<file path="src/rtl/ahb_response_mux_pkg.sv">
// Shared AHB-Lite encodings and the default-slave state type.
package ahb_pkg;

    localparam logic [1:0] HTRANS_IDLE   = 2'b00;
    localparam logic [1:0] HTRANS_BUSY   = 2'b01;
    localparam logic [1:0] HTRANS_NONSEQ = 2'b10;
    localparam logic [1:0] HTRANS_SEQ    = 2'b11;

    localparam logic HRESP_OKAY  = 1'b0;
    localparam logic HRESP_ERROR = 1'b1;

    localparam int NUM_SLV_DEFAULT = 5;

    typedef enum logic [1:0] {
        DS_IDLE = 2'd0,
        DS_ERR1 = 2'd1,
        DS_ERR2 = 2'd2
    } ds_state_t;

endpackage

</file>
<file path="src/rtl/ahb_response_mux_if.sv">
// Decoder/slave/master signals seen by the response mux.
interface ahb_response_mux_if #(
    parameter int DATA_WIDTH = 32,
    parameter int NUM_SLV    = ahb_pkg::NUM_SLV_DEFAULT
);
    logic [NUM_SLV-1:0]            h_sel_x;
    logic [1:0]                    h_trans;
    logic [NUM_SLV*DATA_WIDTH-1:0] h_rdata_x;
    logic [NUM_SLV-1:0]            h_readyout_x;
    logic [NUM_SLV-1:0]            h_resp_x;
    logic [DATA_WIDTH-1:0]         h_rdata;
    logic                          h_ready;
    logic                          h_resp;

    // The mux itself
    modport slave (
        input  h_sel_x, h_trans, h_rdata_x, h_readyout_x, h_resp_x,
        output h_rdata, h_ready, h_resp
    );

    // Whoever drives the decoder/slave side and observes the response
    modport master (
        output h_sel_x, h_trans, h_rdata_x, h_readyout_x, h_resp_x,
        input  h_rdata, h_ready, h_resp
    );
endinterface

</file>
<file path="src/rtl/ahb_response_mux_default_slave.sv">
// Built-in default slave: two-cycle ERROR for active transfers to unmapped space.
module ahb_default_slave
    import ahb_pkg::*;
(
    input  logic h_clk,
    input  logic h_resetn,
    input  logic h_ready,
    input  logic default_hit,
    output logic ds_active,
    output logic ds_ready,
    output logic ds_resp
);

    ds_state_t state_q, state_d;

    // State register, synchronous reset
    always_ff @(posedge h_clk) begin
        if (!h_resetn) state_q <= DS_IDLE;
        else           state_q <= state_d;
    end

    // Next state; ERR2 always has h_ready=1 so a new unmapped hit is accepted there
    always_comb begin
        state_d = state_q;
        case (state_q)
            DS_IDLE: if (h_ready && default_hit) state_d = DS_ERR1;
            DS_ERR1: state_d = DS_ERR2;
            DS_ERR2: state_d = default_hit ? DS_ERR1 : DS_IDLE;
            default: state_d = DS_IDLE;
        endcase
    end

    // Outputs depend on state only, keeping h_ready free of loops through this block
    assign ds_active = (state_q != DS_IDLE);
    assign ds_ready  = (state_q != DS_ERR1);
    assign ds_resp   = (state_q != DS_IDLE) ? HRESP_ERROR : HRESP_OKAY;

endmodule

</file>
<file path="src/rtl/ahb_response_mux.sv">
// AHB-Lite data-phase response mux with registered select and default slave.
module ahb_response_mux
    import ahb_pkg::*;
#(
    parameter int DATA_WIDTH = 32,
    parameter int NUM_SLV    = NUM_SLV_DEFAULT
) (
    input  logic               h_clk,
    input  logic               h_resetn,
    ahb_response_mux_if.slave  bus
);

    logic [NUM_SLV-1:0]    sel_dp_q;
    logic [DATA_WIDTH-1:0] rdata_d;
    logic                  ready_d;
    logic                  resp_d;
    logic                  default_hit;
    logic                  ds_active, ds_ready, ds_resp;

    assign default_hit = (bus.h_sel_x == '0) &&
                         ((bus.h_trans == HTRANS_NONSEQ) || (bus.h_trans == HTRANS_SEQ));

    // Capture address-phase select only when the bus advances
    always_ff @(posedge h_clk) begin
        if (!h_resetn)    sel_dp_q <= '0;
        else if (ready_d) sel_dp_q <= bus.h_sel_x;
    end

    ahb_default_slave u_ds (
        .h_clk       (h_clk),
        .h_resetn    (h_resetn),
        .h_ready     (ready_d),
        .default_hit (default_hit),
        .ds_active   (ds_active),
        .ds_ready    (ds_ready),
        .ds_resp     (ds_resp)
    );

    // Data-phase mux: descending scan so the lowest set bit wins; default slave overrides
    always_comb begin
        rdata_d = '0;
        ready_d = 1'b1;
        resp_d  = HRESP_OKAY;
        for (int i = NUM_SLV - 1; i >= 0; i--) begin
            if (sel_dp_q[i]) begin
                rdata_d = bus.h_rdata_x[i*DATA_WIDTH +: DATA_WIDTH];
                ready_d = bus.h_readyout_x[i];
                resp_d  = bus.h_resp_x[i];
            end
        end
        if (ds_active) begin
            rdata_d = '0;
            ready_d = ds_ready;
            resp_d  = ds_resp;
        end
    end

    assign bus.h_rdata = rdata_d;
    assign bus.h_ready = ready_d;
    assign bus.h_resp  = resp_d;

    // Decoder must never hand over more than one select
    a_sel_onehot: assert property (@(posedge h_clk) disable iff (!h_resetn) $onehot0(sel_dp_q))
        else $error("sel_dp multi-hot: %b", sel_dp_q);

endmodule
</file>
<file path="src/flat_wrapper.sv">
// flat-port wrapper written by rule: the top's interface ports become plain ports
module ahb_response_mux_flat import ahb_pkg::*;
#(
    parameter int DATA_WIDTH = 32,
    parameter int NUM_SLV    = NUM_SLV_DEFAULT
)
  (h_clk, h_resetn, bus_h_sel_x, bus_h_trans, bus_h_rdata_x, bus_h_readyout_x, bus_h_resp_x, bus_h_rdata, bus_h_ready, bus_h_resp);
  ahb_response_mux_if #(.DATA_WIDTH(DATA_WIDTH), .NUM_SLV(NUM_SLV)) bus_i ();
  input  logic h_clk;
  input  logic h_resetn;
  input wire logic [$bits(bus_i.h_sel_x)-1:0] bus_h_sel_x;
  input wire logic [$bits(bus_i.h_trans)-1:0] bus_h_trans;
  input wire logic [$bits(bus_i.h_rdata_x)-1:0] bus_h_rdata_x;
  input wire logic [$bits(bus_i.h_readyout_x)-1:0] bus_h_readyout_x;
  input wire logic [$bits(bus_i.h_resp_x)-1:0] bus_h_resp_x;
  output wire logic [$bits(bus_i.h_rdata)-1:0] bus_h_rdata;
  output wire logic [$bits(bus_i.h_ready)-1:0] bus_h_ready;
  output wire logic [$bits(bus_i.h_resp)-1:0] bus_h_resp;
  assign bus_i.h_sel_x = bus_h_sel_x;
  assign bus_i.h_trans = bus_h_trans;
  assign bus_i.h_rdata_x = bus_h_rdata_x;
  assign bus_i.h_readyout_x = bus_h_readyout_x;
  assign bus_i.h_resp_x = bus_h_resp_x;
  assign bus_h_rdata = bus_i.h_rdata;
  assign bus_h_ready = bus_i.h_ready;
  assign bus_h_resp = bus_i.h_resp;
  ahb_response_mux #(.DATA_WIDTH(DATA_WIDTH), .NUM_SLV(NUM_SLV)) u_core (.h_clk(h_clk), .h_resetn(h_resetn), .bus(bus_i));
endmodule
</file>
<file path="config.mk">
export PLATFORM = ihp-sg13g2
export DESIGN_NAME = ahb_response_mux_flat
export DESIGN_NICKNAME = d
export VERILOG_FILES = /design/src/rtl/ahb_response_mux_pkg.sv /design/src/rtl/ahb_response_mux_if.sv /design/src/rtl/ahb_response_mux_default_slave.sv /design/src/rtl/ahb_response_mux.sv /design/src/flat_wrapper.sv
export SDC_FILE = /design/constraint.sdc
export NUM_CORES = 1
export LEC_CHECK = 0
export BUFFER_PORTS_ARGS = -buffer_cell sg13g2_buf_2
export CORE_UTILIZATION = 30
export CTS_CLUSTER_DIAMETER = 80
export DETAILED_ROUTE_END_ITERATION = 12
export PLACE_DENSITY = 0.78
export SYNTH_ARGS = -nofsm -noshare
export SYNTH_HDL_FRONTEND = slang
export SYNTH_SLANG_ARGS = --single-unit
</file>
<file path="constraint.sdc">
create_clock -name h_clk -period 0.95 [get_ports h_clk]
set_clock_uncertainty 0.05 [all_clocks]
set_input_delay 0.0475 -clock h_clk [delete_from_list [all_inputs] [get_ports h_clk]]
set_output_delay 0.0475 -clock h_clk [all_outputs]
set_load 0.1 [all_outputs]
</file>
<file path="ihp-sg13g2_excerpts/config.mk">
# From ihp-sg13g2/config.mk (excerpt)
# The design's config.mk overrides what is set with ?=.
export DONT_USE_CELLS += \
sg13g2_lgcp_1 \
sg13g2_sighold \
sg13g2_slgcp_1 \
sg13g2_dfrbp_2
export CORE_MARGIN ?= 17.5
export PLACE_DENSITY ?= 0.65
export MIN_ROUTING_LAYER    ?= Metal2
export MAX_ROUTING_LAYER    ?= Metal5
</file>
<file path="ihp-sg13g2_excerpts/tech.lef">
# From ihp-sg13g2/lef/sg13g2_tech.lef (excerpt)
LAYER Metal1
  TYPE ROUTING ;
  DIRECTION HORIZONTAL ;
  PITCH 0.42 ;
  WIDTH 0.16 ;
END Metal1
LAYER Metal2
  TYPE ROUTING ;
  DIRECTION VERTICAL ;
  PITCH 0.48 ;
  WIDTH 0.20 ;
END Metal2
LAYER Metal3
  TYPE ROUTING ;
  DIRECTION HORIZONTAL ;
  PITCH 0.42 ;
  WIDTH 0.20 ;
END Metal3
LAYER Metal4
  TYPE ROUTING ;
  DIRECTION VERTICAL ;
  PITCH 0.48 ;
  WIDTH 0.20 ;
END Metal4
LAYER Metal5
  TYPE ROUTING ;
  DIRECTION HORIZONTAL ;
  PITCH 0.42 ;
  WIDTH 0.20 ;
END Metal5
# From ihp-sg13g2/lef/sg13g2_stdcell.lef (excerpt)
SITE CoreSite
  CLASS CORE ;
  SIZE 0.48 BY 3.78 ;
END CoreSite
</file>
<file path="ihp-sg13g2_excerpts/setRC.tcl">
# From ihp-sg13g2/setRC.tcl (excerpt)
# kohm/um and pF/um, for estimates until the routed wires are extracted.
set_layer_rc -layer Metal2 -resistance 2.53519E-03 -capacitance 1.69121E-04
set_layer_rc -layer Metal3 -resistance 1.54329E-03 -capacitance 1.82832E-04
set_layer_rc -layer Metal4 -resistance 6.31424E-04 -capacitance 1.66454E-04
set_layer_rc -layer Metal5 -resistance 6.84051E-04 -capacitance 8.57431E-05
set_wire_rc -signal -resistance 2.07259E-03 -capacitance 1.73072E-04
set_wire_rc -clock -resistance 2.48603E-03 -capacitance 1.44812E-04
</file>
<file path="ihp-sg13g2_excerpts/cells.lib">
/* Excerpt of the cell library that the flow read, with its values unchanged. Cells: for some kinds
   of gate, the type with the most instances after synthesis of run 1. It also covers part of the
   worst setup path after layout of run 1. Some of that path's arcs have their delay table, with
   only the index points near the path's slews and loads. Of an arc's conditions, only those that
   set its delay on the path are kept. Other cells, attributes and tables are omitted. */
/* ihp-sg13g2/lib/sg13g2_stdcell_typ_1p20V_25C.lib */
library (sg13g2_stdcell_typ_1p20V_25C) {
  delay_model : table_lookup;
  capacitive_load_unit (1,pf);
  leakage_power_unit : "1pW";
  time_unit : "1ns";
  voltage_unit : "1V";
  nom_temperature : 25;
  nom_voltage : 1.2;
  operating_conditions (sg13g2_stdcell_typ_1p20V_25C) {
    process : 1;
    temperature : 25;
    voltage : 1.2;
  }
  lu_table_template (TIMING_DELAY_7x7ds1) {
    variable_1 : input_net_transition;
    variable_2 : total_output_net_capacitance;
  }
  cell (sg13g2_a221oi_1) {
    area : 14.5152;
    cell_leakage_power : 157.856;
    pin (Y) {
      direction : "output";
      function : "!((A1*A2)+(B1*B2)+C1)";
      timing () {
        related_pin : "B2";
        timing_sense : negative_unate;
        timing_type : combinational;
        when : "(A1 * !A2 * B1 * !C1)";
        cell_rise (TIMING_DELAY_7x7ds1) {
          index_1 ("0.0186, 0.0966");
          index_2 ("0.001, 0.0234");
          values ( \
            "0.107336, 0.3069", \
            "0.136267, 0.33759" \
          );
        }
      }
    }
    pin (A1) {
      direction : "input";
      capacitance : 0.00296655;
    }
    pin (A2) {
      direction : "input";
      capacitance : 0.00300247;
    }
    pin (B1) {
      direction : "input";
      capacitance : 0.00292453;
    }
    pin (B2) {
      direction : "input";
      capacitance : 0.00302059;
    }
    pin (C1) {
      direction : "input";
      capacitance : 0.0028559;
    }
  }
  cell (sg13g2_buf_1) {
    area : 7.2576;
    cell_leakage_power : 110.317;
    pin (X) {
      direction : "output";
      function : "A";
    }
    pin (A) {
      direction : "input";
      capacitance : 0.00226339;
    }
  }
  cell (sg13g2_buf_8) {
    area : 23.5872;
    pin (X) {
      direction : "output";
      function : "A";
      timing () {
        related_pin : "A";
        timing_sense : positive_unate;
        timing_type : combinational;
        cell_rise (TIMING_DELAY_7x7ds1) {
          index_1 ("0.0186, 0.0966, 0.174");
          index_2 ("0.001, 0.1872");
          values ( \
            "0.0558704, 0.128711", \
            "0.0936785, 0.167695", \
            "0.118276, 0.194256" \
          );
        }
      }
    }
    pin (A) {
      direction : "input";
      capacitance : 0.00856578;
    }
  }
  cell (sg13g2_dfrbpq_1) {
    area : 48.9888;
    pin (Q) {
      direction : "output";
      function : "IQ";
      timing () {
        related_pin : "CLK";
        timing_sense : non_unate;
        timing_type : rising_edge;
        cell_rise (TIMING_DELAY_7x7ds1) {
          index_1 ("0.0186, 0.0966, 0.174");
          index_2 ("0.001, 0.0234");
          values ( \
            "0.156312, 0.221556", \
            "0.193883, 0.259702", \
            "0.219552, 0.28525" \
          );
        }
      }
    }
    pin (CLK) {
      direction : "input";
      capacitance : 0.00276968;
    }
    pin (D) {
      direction : "input";
      capacitance : 0.00141962;
    }
    pin (RESET_B) {
      direction : "input";
      capacitance : 0.00508666;
    }
    ff (IQ,IQN) {
      clear : "RESET_B'";
      clocked_on : "CLK";
      next_state : "D";
    }
  }
  cell (sg13g2_inv_1) {
    area : 5.4432;
    cell_leakage_power : 63.0032;
    pin (Y) {
      direction : "output";
      function : "!(A)";
    }
    pin (A) {
      direction : "input";
      capacitance : 0.00286745;
    }
  }
  cell (sg13g2_nor2b_1) {
    area : 9.072;
    cell_leakage_power : 130.258;
    pin (Y) {
      direction : "output";
      function : "!(A+!B_N)";
    }
    pin (A) {
      direction : "input";
      capacitance : 0.00292348;
    }
    pin (B_N) {
      direction : "input";
      capacitance : 0.00226593;
    }
  }
  cell (sg13g2_or3_1) {
    area : 12.7008;
    cell_leakage_power : 121.923;
    pin (X) {
      direction : "output";
      function : "(A+B+C)";
      timing () {
        related_pin : "B";
        timing_sense : positive_unate;
        timing_type : combinational;
        cell_fall (TIMING_DELAY_7x7ds1) {
          index_1 ("0.0186, 0.0966");
          index_2 ("0.001, 0.0234");
          values ( \
            "0.128107, 0.203094", \
            "0.156272, 0.231527" \
          );
        }
      }
    }
    pin (A) {
      direction : "input";
      capacitance : 0.00259423;
    }
    pin (B) {
      direction : "input";
      capacitance : 0.00252763;
    }
    pin (C) {
      direction : "input";
      capacitance : 0.00240308;
    }
  }
}
</file>
Yosys cells after proc, flatten, opt, wreduce, memory -nomap -nowiden --
Cells that the tools add are included.
Word-level totals: output and inout port bits 34, flip-flop bits (word level) 7, input bits 179
Operators by class: equality and inequality tests 6, reductions and logical operators 6, mux-type cells 21
Operators by type and width (number):
- 32-bit 2-to-1 mux | 6
- 1-bit 2-to-1 mux | 13
- 2-bit equality test (second input constant) | 3
- 2-bit one-hot mux with 3 select lines | 1
- 5-bit logical NOT | 1
- 2-bit by 1-bit equality test with 1-bit output (second input constant) | 1
- 1-bit logical AND | 2
- 2-bit logical NOT | 1
- 2-bit 2-to-1 mux | 1
- 2-bit by 1-bit != test with 1-bit output (second input constant) | 1
- 2-bit != test (second input constant) | 1
- 2-bit nonzero test | 1
- 1-bit logical OR | 1

Logic depth before layout (Yosys ltp) --
Gate-level depths: netlist of run 1.
depth after elaboration 9, gate-level depth with buffers 7, depth with buffers taken out 4

By module --
From an unflattened synthesis of run 1, not the netlist that was laid out.
Unflattened totals: cells, all modules 316, area total of the unflattened synthesis 3297.3 um2
Modules (own cells, without submodules):
- ahb_response_mux | area an instance 3119.5 um2, cells an instance 305, times used 1
- ahb_default_slave | area an instance 177.8 um2, cells an instance 11, times used 1

Worst setup path after synthesis of run 1 --
Ideal clock, no wire load.
path type reg-to-output, start point register u_core.sel_dp_q[3], end point output bus_h_rdata[10], stages on the path, launching flop included 8, arrival 1.652 ns, path slack -0.799 ns, path buffers 3, cells stage by stage dfrbpq_1 -> buf_8 -> nor2b_2 -> buf_8 -> buf_8 -> a221oi_1 -> or3_1 -> a221oi_1
Between the ends: cells in the longest elaborated chain, start to end 5
RTL lines:
- start, declared | line ahb_response_mux.sv:13 | logic [NUM_SLV-1:0] sel_dp_q;
- start signal, assigned | line ahb_response_mux.sv:26 | else if (ready_d) sel_dp_q <= bus.h_sel_x;
- 32-bit 2-to-1 mux (4 in series) | line ahb_response_mux.sv:45 | if (sel_dp_q[i]) begin
- 32-bit 2-to-1 mux | line ahb_response_mux.sv:51 | if (ds_active) begin
- end, declared | line flat_wrapper.sv:16 | output wire logic [$bits(bus_i.h_rdata)-1:0] bus_h_rdata;
Every way passes these cells.

Worst setup path after layout of run 1 --
start point register u_core.sel_dp_q[4], end point output bus_h_rdata[9]
Between the ends: cells in the longest elaborated chain, start to end 6
RTL lines (line):
- 32-bit 2-to-1 mux (5 in series) | ahb_response_mux.sv:45
- 32-bit 2-to-1 mux | ahb_response_mux.sv:51
Every way passes these cells.

The excerpt's cells in the synthesized netlist of run 1 --
Instances and area:
- a221oi_1 | number 66, area of all instances 958.0 um2
- inv_1 | number 37, area of all instances 201.4 um2
- nor2b_1 | number 35, area of all instances 317.5 um2
- or3_1 | number 32, area of all instances 406.4 um2
- buf_1 | number 24, area of all instances 174.2 um2
- dfrbpq_1 | number 7, area of all instances 342.9 um2
- buf_8 | number 6, area of all instances 141.5 um2
- other types (17) | number 75, area of all instances 747.5 um2
- all cells | number 282, area of all instances 3289.5 um2

Worst setup path after layout of run 1, arc by arc --
Extracted parasitics: loads include the wires, and delays are computed at the effective capacitance, not at the whole load.
Launch: path type reg-to-output, clock arrival at the launching flip-flop 0.1607 ns
Arc by arc:
- dfrbpq_1 | arc CLK->Q, transitions rise->rise, input wire delay 0.0000 ns, input transition 0.0332 ns, fanout 2, load capacitance 0.0059 pF, cell delay 0.1776 ns, arrival at the output 0.3383 ns
- nor2b_2 | arc B_N->Y, transitions rise->rise, input wire delay 0.0000 ns, input transition 0.0347 ns, fanout 2, load capacitance 0.0200 pF, cell delay 0.1426 ns, arrival at the output 0.4809 ns
- buf_8 | arc A->X, transitions rise->rise, input wire delay 0.0002 ns, input transition 0.0990 ns, fanout 8, load capacitance 0.0571 pF, cell delay 0.1162 ns, arrival at the output 0.5973 ns
- buf_8 | arc A->X, transitions rise->rise, input wire delay 0.0017 ns, input transition 0.0431 ns, fanout 3, load capacitance 0.0130 pF, cell delay 0.0724 ns, arrival at the output 0.6714 ns
- a221oi_1 | arc B2->Y, transitions rise->fall, input wire delay 0.0001 ns, input transition 0.0211 ns, fanout 1, load capacitance 0.0066 pF, cell delay 0.0747 ns, arrival at the output 0.7463 ns
- or3_1 | arc B->X, transitions fall->fall, input wire delay 0.0001 ns, input transition 0.0911 ns, fanout 1, load capacitance 0.0051 pF, cell delay 0.1680 ns, arrival at the output 0.9144 ns
- a221oi_1 | arc B2->Y, transitions fall->rise, input wire delay 0.0000 ns, input transition 0.0396 ns, fanout 1, load capacitance 0.0042 pF, cell delay 0.1438 ns, arrival at the output 1.0582 ns
- buf_2 | arc A->X, transitions rise->rise, input wire delay 0.0000 ns, input transition 0.1209 ns, fanout 1, load capacitance 0.0205 pF, cell delay 0.1314 ns, arrival at the output 1.1897 ns
- buf_16 | arc A->X, transitions rise->rise, input wire delay 0.0004 ns, input transition 0.0544 ns, fanout 1, load capacitance 0.1061 pF, cell delay 0.0933 ns, arrival at the output 1.2834 ns
At the end point: arrival 1.2852 ns, data required time 0.8525 ns, path slack -0.4327 ns

==> results of run 1 <==
-- cell type report --
class,count,area [µm²],share of cell area [%]
clock buffer,3,43.55,0.5713
clock inverter,1,5.443,0.07141
inverter,37,214.1,2.809
multi-input combinational,199,2344,30.75
sequential,7,346.6,4.547
tie,7,50.80,0.6665
timing repair buffer,329,4618,60.58
-- per-stage QoR --
step	hold slack (ns)	cell area, µm²
3_5_place_dp	0.1646	7334
4_1_cts	0.02583	7579
2_1_floorplan	0.08471	3340
5_1_grt	0.04364	7622
3_3_place_gp	0.1543	7319
6_report	0.03576	7622
-- state kept, by name, summed over array words and instances, names as in the netlist --
register / flops
u_core.sel_dp_q: 5
u_core.u_ds.state_q: 2
-- worst paths after layout --
check,depth (start not counted),slack (ns),startpoint,endpoint
worst max-delay path,8,-0.43,u_core.sel_dp_q[4]$_SDFFE_PN0P_,bus_h_rdata[9]
worst min register to register,1,0.23,u_core.u_ds.state_q[1]$_SDFFE_PN0P_,u_core.u_ds.state_q[1]$_SDFFE_PN0P_
worst max register to register,8,-0.28,u_core.sel_dp_q[3]$_SDFFE_PN0P_,u_core.sel_dp_q[1]$_SDFFE_PN0P_
worst min-delay path,3,0.04,h_resetn,u_core.u_ds.state_q[0]$_SDFFE_PN0P_
-- worst register-to-register path, stage by stage, from the launching register on --
cell and delay (ns):
dfrbpq_2 0.20, buf_1 0.07, buf_2 0.08, nor2b_2 0.10
a22oi_1 0.08, a221oi_1 0.15, buf_2 0.14, buf_8 0.09
mux2_1 0.16
-- kinds of logic (layout without fill, tap and decap cells) --
kind of cell	after synthesis	in the layout	share of synthesized area [%]
other	1	7	0.2206
AOI/OAI and AO/OA	104	104	39.88
muxes	5	5	2.758
DFF	7	7	10.42
and+or+nand+nor	90	90	28.46
buffers and inverters	75	370	18.26
-- power groups by stage --
stage / Clock, W / Sequential, W / Combinational, W
3_3_place_gp: 0 / 0.000478 / 0.00726
2_1_floorplan: 0 / 0.000466 / 0.00345
6_report: 0.000188 / 0.000479 / 0.00762
3_5_place_dp: 0 / 0.000480 / 0.00739
5_1_grt: 0.000212 / 0.000483 / 0.00790
4_1_cts: 0.000195 / 0.000479 / 0.00758
-- timing repair --
action / CTS / global route
endpoints found under the hold margin: 1 / 0
gates resized for setup: 21 / 6
setup buffers: 8 / 1
endpoints found under the setup margin: 40 / 40
hold buffers: 1 / 0
pin swaps: 35 / 17
-- layer usage --
layer / GRT usage, % / vias to the layer above / part of all wire [%]
Metal3: 14.86 / 176 / 39
Metal5: 0 / - / 0.30
Metal2: 29.58 / 1560 / 55
Metal1: - / 1659 / -
Metal4: 0.9581 / 4 / 5.6
-- placed cells by master, fill, tap and decap left out, types with 5 or more instances in the layout --
cell,instances
and2_1,10
a21oi_1,33
a221oi_1,66
nor2b_1,35
buf_8,24
or3_1,32
buf_2,233
buf_4,13
dfrbpq_1,5
tiehi,7
inv_1,37
buf_16,35
buf_1,26
mux2_1,5
==> flow_summary.yaml, run 1 <==
synthesis:
  synth_warnings: 1
  ys.flop_type: "dfrbpq_1"
  synth_top_area_share_pct: 29.12
  synth_cell_types: 24
  synth_common_cells: "66 x a221oi_1, 37 x inv_1, 35 x nor2b_1, 33 x a21oi_1, 32 x or3_1"
  synth_most_common_cell: "a221oi_1"
  synthCells: 282
  syn-cell-area_mm2: 0.003290
  synth-seq-area-share_pct: 10.42
  synthTopCellsByArea: "a221oi_1 29%, or3_1 12%, dfrbpq_1 10%"
  syn_avg_cell_area_um2: 11.66
  ys_ff_latch: 7
  yosysTopAreaCell: "a221oi_1"
cts:
  clock_latency_ns: 0.16
  clockRootBuffer: "buf_4"
  cts.sinks: 7
  htree_num_levels: 1
  cts_buffer_depth: 2
  numCtsBuffers: 3
  tritoncts: "done"
  clkTransAtPathRegs_ns: 0.03
pwr:
  switchingPower_w: 0.003792
  internal-power_w: 0.004495
  vdd.ir_drop.worst_mv: 16.52
  comb_power_share_pct: 91.9
  p_leak_nw: 288.3
  total_power_w: 0.008288
  p_seq_share_pct: 5.8
  clkPwrFrac_pct: 2.3
  power_density_mw_per_mm2: 1087
  switching_share_pct: 45.76
critical_path:
  slowest_stage: "dfrbpq_1"
  worst-setup-path-type: "flip-flop to output port"
  worstPathRequired_ns: 0.85
  endpoint_kind: "output port"
  critical_path.max_stage_delay_ns: 0.18
  start_kind: "flip-flop"
  cp_num_buf_inv: 4
  crit_arrival_ns: 1.29
  cp_top_family: "buffers and inverters"
  cp_cell_sequence: "nor2b_2 -> buf_8 -> buf_8 -> a221oi_1 -> or3_1 -> a221oi_1 -> buf_2 -> buf_16"
  cp_max_fo: 8
global_routing:
  antenna_found_initial: 0
  grt_overflow: 0
  first_global_vias: 3309
  grt_usage_pct: 10.85
  grt_max_degree: 9
  grt_pass1_wl_um: 23980
worst_hold_path:
  min-delay-path-class: "primary input to flip-flop"
place:
  hpwlAfterDp_um: 14460
  finalWeightedCongestion: 0.5490
  dp_slack_ns: -0.3087
  dp.cells: 571
  port_buffers: 211
run_status:
  violations: "setup timing"
  outcome: "finished with violations"
route:
  num_vias: 3399
  drtIter0Drc: 327
  metal4_wirelength_um: 906
  drc: 0
  wl_metal2_um: 8803
  vias_per_cell: 5.830
  drt_first_pass_iters: 4
  wirelength_um: 16070
  wl_metal3_um: 6315
  antenna_left: 0
  wire_per_inst_um: 27.57
timing:
  rsz0062_at_grt: "true"
  setup_viol: 40
  fin_crit_sh_pct: 145.6
  fin_crit_ns: 1.383
  hold_violations: 0
  max_slew_margin_pct: 93.44
  setup_slack_ns: -0.4327
  setup_tns_ns: -14.52
  fmax_mhz: 723.2
  slew_violations: 0
  tightest_slew_ns: 0.1646
  drv_fanout: 0
die:
  initial_utilization_pct: 30.94
  rows: 27
  die_area_mm2: 0.01952
  tap_cells: 0
  coreArea_mm2: 0.01063
  ioPinCount: 213
  fp.dieH_um: 139.7
  die_w_um: 139.7
cells_and_area:
  fillerInstances: 501
  final_cells: 583
  drive_gt1_share_pct: 53.52
  fin_nets: 763
  antennaDiodeCount: 0
  area_growth_pct: 131.7
  final_util_pct: 71.70
flow_run:
  drv_cap: 0
No activity file was read; power rests on OpenSTA's default activity.
==> run 2, diff against run 1 <==
==> constraint.sdc (replaced) <==
create_clock -name h_clk -period 0.95 [get_ports h_clk]
set_clock_uncertainty 0.05 [all_clocks]
set_input_delay 0.19 -clock h_clk [delete_from_list [all_inputs] [get_ports h_clk]]
set_output_delay 0.19 -clock h_clk [all_outputs]
set_load 0.1 [all_outputs]
==> flow_summary.yaml, run 2 (synthesized netlist as in run 1, its figures left out) <==
critical_path:
  endpoint_kind: "output port"
  cp_max_fo: 7
  start_kind: "flip-flop"
  worstPathRequired_ns: 0.71
  crit_arrival_ns: 1.28
  worst-setup-path-type: "flip-flop to output port"
cts:
  numCtsBuffers: 3
  htree_num_levels: 1
  clkTransAtPathRegs_ns: 0.04
  cts.sinks: 7
  clock_latency_ns: 0.16
  cts_buffer_depth: 2
  ctsHoldBuffers: 0
  tritoncts: "done"
  clockRootBuffer: "buf_4"
global_routing:
  antenna_found_initial: 0
  first_global_vias: 3226
  grt_usage_pct: 10.81
  grt_overflow: 0
  grt_max_degree: 9
  grt_pass1_wl_um: 23590
timing:
  fmax_mhz: 656.5
  slew_violations: 0
  fin_crit_ns: 1.523
  rsz0062_at_grt: "true"
  hold_violations: 0
  drv_fanout: 0
  max_slew_margin_pct: 93.13
  setup_viol: 40
  tightest_slew_ns: 0.1723
  fin_crit_sh_pct: 160.4
  setup_slack_ns: -0.5733
route:
  wire_per_inst_um: 27.79
  num_vias: 3287
  wirelength_um: 16230
  vias_per_cell: 5.628
  wl_metal3_um: 6228
  metal4_wirelength_um: 914
  antenna_left: 0
  wl_metal2_um: 9076
  drc: 0
  drt_first_pass_iters: 4
  drtIter0Drc: 303
die:
  tap_cells: 0
  coreArea_mm2: 0.01063
  rows: 27
  die_w_um: 139.7
  initial_utilization_pct: 30.94
  ioPinCount: 213
  fp.dieH_um: 139.7
  die_area_mm2: 0.01952
pwr:
  vdd.ir_drop.worst_mv: 15.41
  total_power_w: 0.008262
  power_density_mw_per_mm2: 1084
  p_leak_nw: 287.1
cells_and_area:
  largestRegisters: "u_core.sel_dp_q: 5 flops, u_core.u_ds.state_q: 2 flops"
  fillerInstances: 513
  area_growth_pct: 131.6
  fin_nets: 764
  regArea_um2: 348.4
  multiInputGateArea_mm2: 0.002355
  drive_gt1_share_pct: 53.60
  layout_commonest_cell: "buf_2"
  largest_reg_flops: 5
  regMostFlops: "u_core.sel_dp_q"
  antennaDiodeCount: 0
  final_cell_mix: "232 x buf_2, 66 x a221oi_1, 37 x inv_1, 34 x nor2b_1, 34 x buf_16"
place:
  finalWeightedCongestion: 0.5279
  dp_slack_ns: -0.4354
  hpwlAfterDp_um: 14440
  port_buffers: 211
run_status:
  outcome: "finished with violations"
  violations: "setup timing"
worst_hold_path:
  min-delay-path-class: "primary input to flip-flop"
flow_run:
  drv_cap: 0
run 2: worst max-delay path, stage by stage, from the launching register on:
cell and delay, ns:
dfrbpq_2 0.18, nor2b_2 0.14, buf_8 0.12, buf_2 0.09
a221oi_1 0.08, or3_1 0.15, a221oi_1 0.15, buf_2 0.14
buf_16 0.09
run 2: cell type report:
class                   count  share of cell area (%)
clock buffers               3                  0.5716
clock inverters             1                 0.07145
inverters                  37                   2.810
multi-input cells         199                   30.91
flip-flops and latches      7                   4.573
tie cells                   7                  0.6668
repair buffers            330                   60.40
run 2: per-stage QoR:
stage / hold slack [ns] / TNS, ns / std cells / area (µm²) / utilization (%)
floorplan: 0.1943 / -30.39 / 288 / 3348 / -
CTS: 0.1258 / -19.10 / 584 / 7606 / 71.55
finish: 0.1323 / -19.54 / 584 / 7619 / 71.67
global placement: 0.2692 / -12.52 / 575 / 7410 / 69.70
detailed placement: 0.2734 / -13.79 / 575 / 7410 / 69.70
global route: 0.1299 / -22.61 / 584 / 7619 / 71.67
run 2: worst paths after layout:
kind                                        from                             endpoint  cells after the start  slack, ns
max              u_core.sel_dp_q[4]$_SDFFE_PN0P_                      bus_h_rdata[16]                      8      -0.57
min                               bus_h_trans[1]  u_core.u_ds.state_q[0]$_SDFFE_PN0P_                      3       0.13
max reg2reg      u_core.sel_dp_q[2]$_SDFFE_PN0P_      u_core.sel_dp_q[0]$_SDFFE_PN0P_                      8      -0.36
min reg2reg  u_core.u_ds.state_q[1]$_SDFFE_PN0P_  u_core.u_ds.state_q[1]$_SDFFE_PN0P_                      2       0.31
run 2: power breakdown:
part	switching (W)	internal (W)	total (W)
combinational	0.00367	0.00390	0.00758
clock	0.0000706	0.000118	0.000189
sequential	0.0000350	0.000459	0.000494
run 2: per-layer routing:
layer / vias to the layer above / part of all wire, % / track usage [%]
Metal1: 1661 / - / -
Metal2: 1465 / 56 / 30.13
Metal3: 159 / 38 / 14.57
Metal4: 2 / 5.6 / 0.6228
Metal5: - / 0.049 / 0
run 2: what timing repair did:
item                       in CTS  in global routing
pin swaps                      24                 14
setup buffers                   7                  3
setup endpoints to repair      40                 40
resized for setup              14                  7
==> run 3, diff against run 2 <==
--- a/config.mk
+++ b/config.mk
@@ -5,11 +5,13 @@
 export SDC_FILE = /design/constraint.sdc
 export NUM_CORES = 1
 export LEC_CHECK = 0
+export ABC_AREA = 1
 export BUFFER_PORTS_ARGS = -buffer_cell sg13g2_buf_2
 export CORE_UTILIZATION = 30
 export CTS_CLUSTER_DIAMETER = 80
 export DETAILED_ROUTE_END_ITERATION = 12
-export PLACE_DENSITY = 0.78
+export PLACE_DENSITY = 0.79
 export SYNTH_ARGS = -nofsm -noshare
 export SYNTH_HDL_FRONTEND = slang
+export SYNTH_HIERARCHICAL = 1
 export SYNTH_SLANG_ARGS = --single-unit
==> constraint.sdc (replaced) <==
create_clock -name h_clk -period 1.23 [get_ports h_clk]
set_clock_uncertainty 0.05 [all_clocks]
set_input_delay 0.246 -clock h_clk [delete_from_list [all_inputs] [get_ports h_clk]]
set_output_delay 0.246 -clock h_clk [all_outputs]
set_load 0.1 [all_outputs]
==> flow_summary.yaml, run 3 <==
die:
  die_w_um: 138.7
  rows: 27
  coreArea_mm2: 0.01053
  ioPinCount: 213
  fp.dieH_um: 138.7
  initial_utilization_pct: 30.65
  tap_cells: 0
  die_area_mm2: 0.01924
route:
  num_vias: 3416
  drc: 0
  antenna_left: 0
  drt_first_pass_iters: 5
  metal4_wirelength_um: 934
  wirelength_um: 16290
  vias_per_cell: 5.790
  wl_metal3_um: 6646
  wire_per_inst_um: 27.60
  wl_metal2_um: 8704
  drtIter0Drc: 309
cells_and_area:
  largestRegisters: "u_core/sel_dp_q: 5 flops, u_core/u_ds/state_q: 2 flops"
  final_cell_area_mm2: 0.007185
  drive_gt1_share_pct: 50.85
  final_util_pct: 68.22
  fillerInstances: 545
  final_cell_mix: "187 x buf_2, 77 x nand2_1, 64 x o21ai_1, 36 x a21oi_1, 36 x buf_1"
  largest_reg_flops: 5
  regArea_um2: 346.6
  layout_commonest_cell: "buf_2"
  multiInputGateArea_mm2: 0.002656
  antennaDiodeCount: 0
  regMostFlops: "u_core/sel_dp_q"
  area_growth_pct: 122.6
  fin_nets: 770
synthesis:
  syn_avg_cell_area_um2: 9.578
  synth_warnings: 5
  synth_cell_types: 21
  synthCells: 337
  synth-seq-area-share_pct: 10.63
  yosysTopAreaCell: "a21oi_1"
  synth_common_cells: "83 x nand2_1, 68 x a21oi_1, 64 x o21ai_1, 33 x a22oi_1, 23 x buf_1"
  ys_ff_latch: 7
  synth_top_area_share_pct: 19.12
  ys.flop_type: "dfrbpq_1"
  synth_most_common_cell: "nand2_1"
  syn-cell-area_mm2: 0.003228
  synthTopCellsByArea: "a21oi_1 19%, nand2_1 19%, o21ai_1 18%"
worst_hold_path:
  holdPathStages: 3
  min-delay-path-class: "primary input to flip-flop"
  min_from: "h_resetn"
  min_delay_worst_endpoint: "u_core/u_ds/state_q[1]$_SDFFE_PN0P_"
timing:
  fin_crit_sh_pct: 125.4
  setup_slack_ns: -0.3129
  fin_crit_ns: 1.543
  setup_viol: 35
  slew_violations: 0
  setup_tns_ns: -8.071
  hold_violations: 0
  drv_fanout: 0
  max_slew_margin_pct: 93.26
  tightest_slew_ns: 0.1690
  rsz0062_at_grt: "true"
  fmax_mhz: 648.1
place:
  finalWeightedCongestion: 0.5929
  port_buffers: 211
  place_area_mm2: 0.006998
  hpwlAfterDp_um: 14350
cts:
  clock_latency_ns: 0.16
  clockRootBuffer: "buf_4"
  cts.sinks: 7
  clkTransAtPathRegs_ns: 0.04
  tritoncts: "done"
  htree_num_levels: 1
  cts_buffer_depth: 2
  numCtsBuffers: 3
critical_path:
  r2r_slack_ns: -0.01
  reg2reg_from: "u_core/sel_dp_q[4]$_SDFFE_PN0P_"
  crit_arrival_ns: 1.25
  worst-r2r-cell-count: 13
  endpoint_kind: "output port"
  cp_max_fo: 5
  worstPathRequired_ns: 0.93
  worst-setup-path-type: "flip-flop to output port"
  start_kind: "flip-flop"
  r2r_end: "u_core/sel_dp_q[2]$_SDFFE_PN0P_"
global_routing:
  grt_max_degree: 9
  grt_usage_pct: 10.97
  grt_pass1_wl_um: 23660
  antenna_found_initial: 0
  first_global_vias: 3282
  grt_overflow: 0
run_status:
  violations: "setup timing"
  outcome: "finished with violations"
flow_run:
  drv_cap: 0
[run 3: stage by stage]
stage / setup WS [ns] / hold WS, ns / std cells
final: -0.3129 / 0.2213 / 590
after global placement: -0.04326 / 0.2991 / 580
after floorplan: -0.1420 / 0.2360 / 342
after global routing: -0.3829 / 0.2264 / 590
after CTS: -0.3031 / 0.2197 / 590
after detailed placement: -0.1374 / 0.3113 / 580
[run 3: worst max-delay path by stage]
stage	start	to	cells past startpoint
5_1_grt	u_core/sel_dp_q[4]$_SDFFE_PN0P_	bus_h_rdata[8]	10
3_3_place_gp	u_core/sel_dp_q[4]$_SDFFE_PN0P_	bus_h_rdata[30]	9
4_1_cts	u_core/sel_dp_q[4]$_SDFFE_PN0P_	bus_h_rdata[9]	9
2_1_floorplan	u_core/sel_dp_q[3]$_SDFFE_PN0P_	bus_h_rdata[10]	7
6_report	u_core/sel_dp_q[4]$_SDFFE_PN0P_	bus_h_rdata[8]	10
3_5_place_dp	u_core/sel_dp_q[4]$_SDFFE_PN0P_	bus_h_rdata[30]	9
[run 3: logic make-up after synthesis]
kind of cell    Yosys count  share of synthesized area, %
flops                     7                         10.63
buf+inv                  50                         13.05
compound gates          165                         48.21
simple gates            113                         27.67
other cells               2                        0.4499
[run 3: per-layer routing]
metal,global-route usage [%],share of wire (%),vias to the layer above
Metal5,0,0,-
Metal1,-,-,1680
Metal4,0,5.7,0
Metal3,15.57,41,165
Metal2,30.21,53,1571
[run 3: layout make-up]
| cell class | count | share of cell area (%) |
|---|---|---|
| inverter | 17 | 1.540 |
| timing repair buffer | 277 | 55.28 |
| clock buffer | 3 | 0.6061 |
| clock inverter | 1 | 0.07576 |
| sequential | 7 | 4.823 |
| multi-input combinational | 278 | 36.97 |
| tie | 7 | 0.7071 |
[run 3: worst max-delay path: stages (launching register included)]
cell and delay, ns:
dfrbpq_2 0.21, inv_4 0.03, nor2_2 0.10, buf_8 0.11, buf_8 0.07, buf_1 0.06
a22oi_1 0.07, o21ai_1 0.10, nand2_1 0.09, a21oi_2 0.12, buf_16 0.12
[run 3: repair_timing]
item | CTS | global route
gates resized for setup | 14 | 8
pin swaps | 26 | 29
setup buffers | 8 | 1
endpoints found under the setup margin | 34 | 40
hold buffers | 0 | 0
Power of run 3 is left out: the tool's default activity adds up to more than one toggle a clock period on the data nets, which glitch-free logic cannot reach.
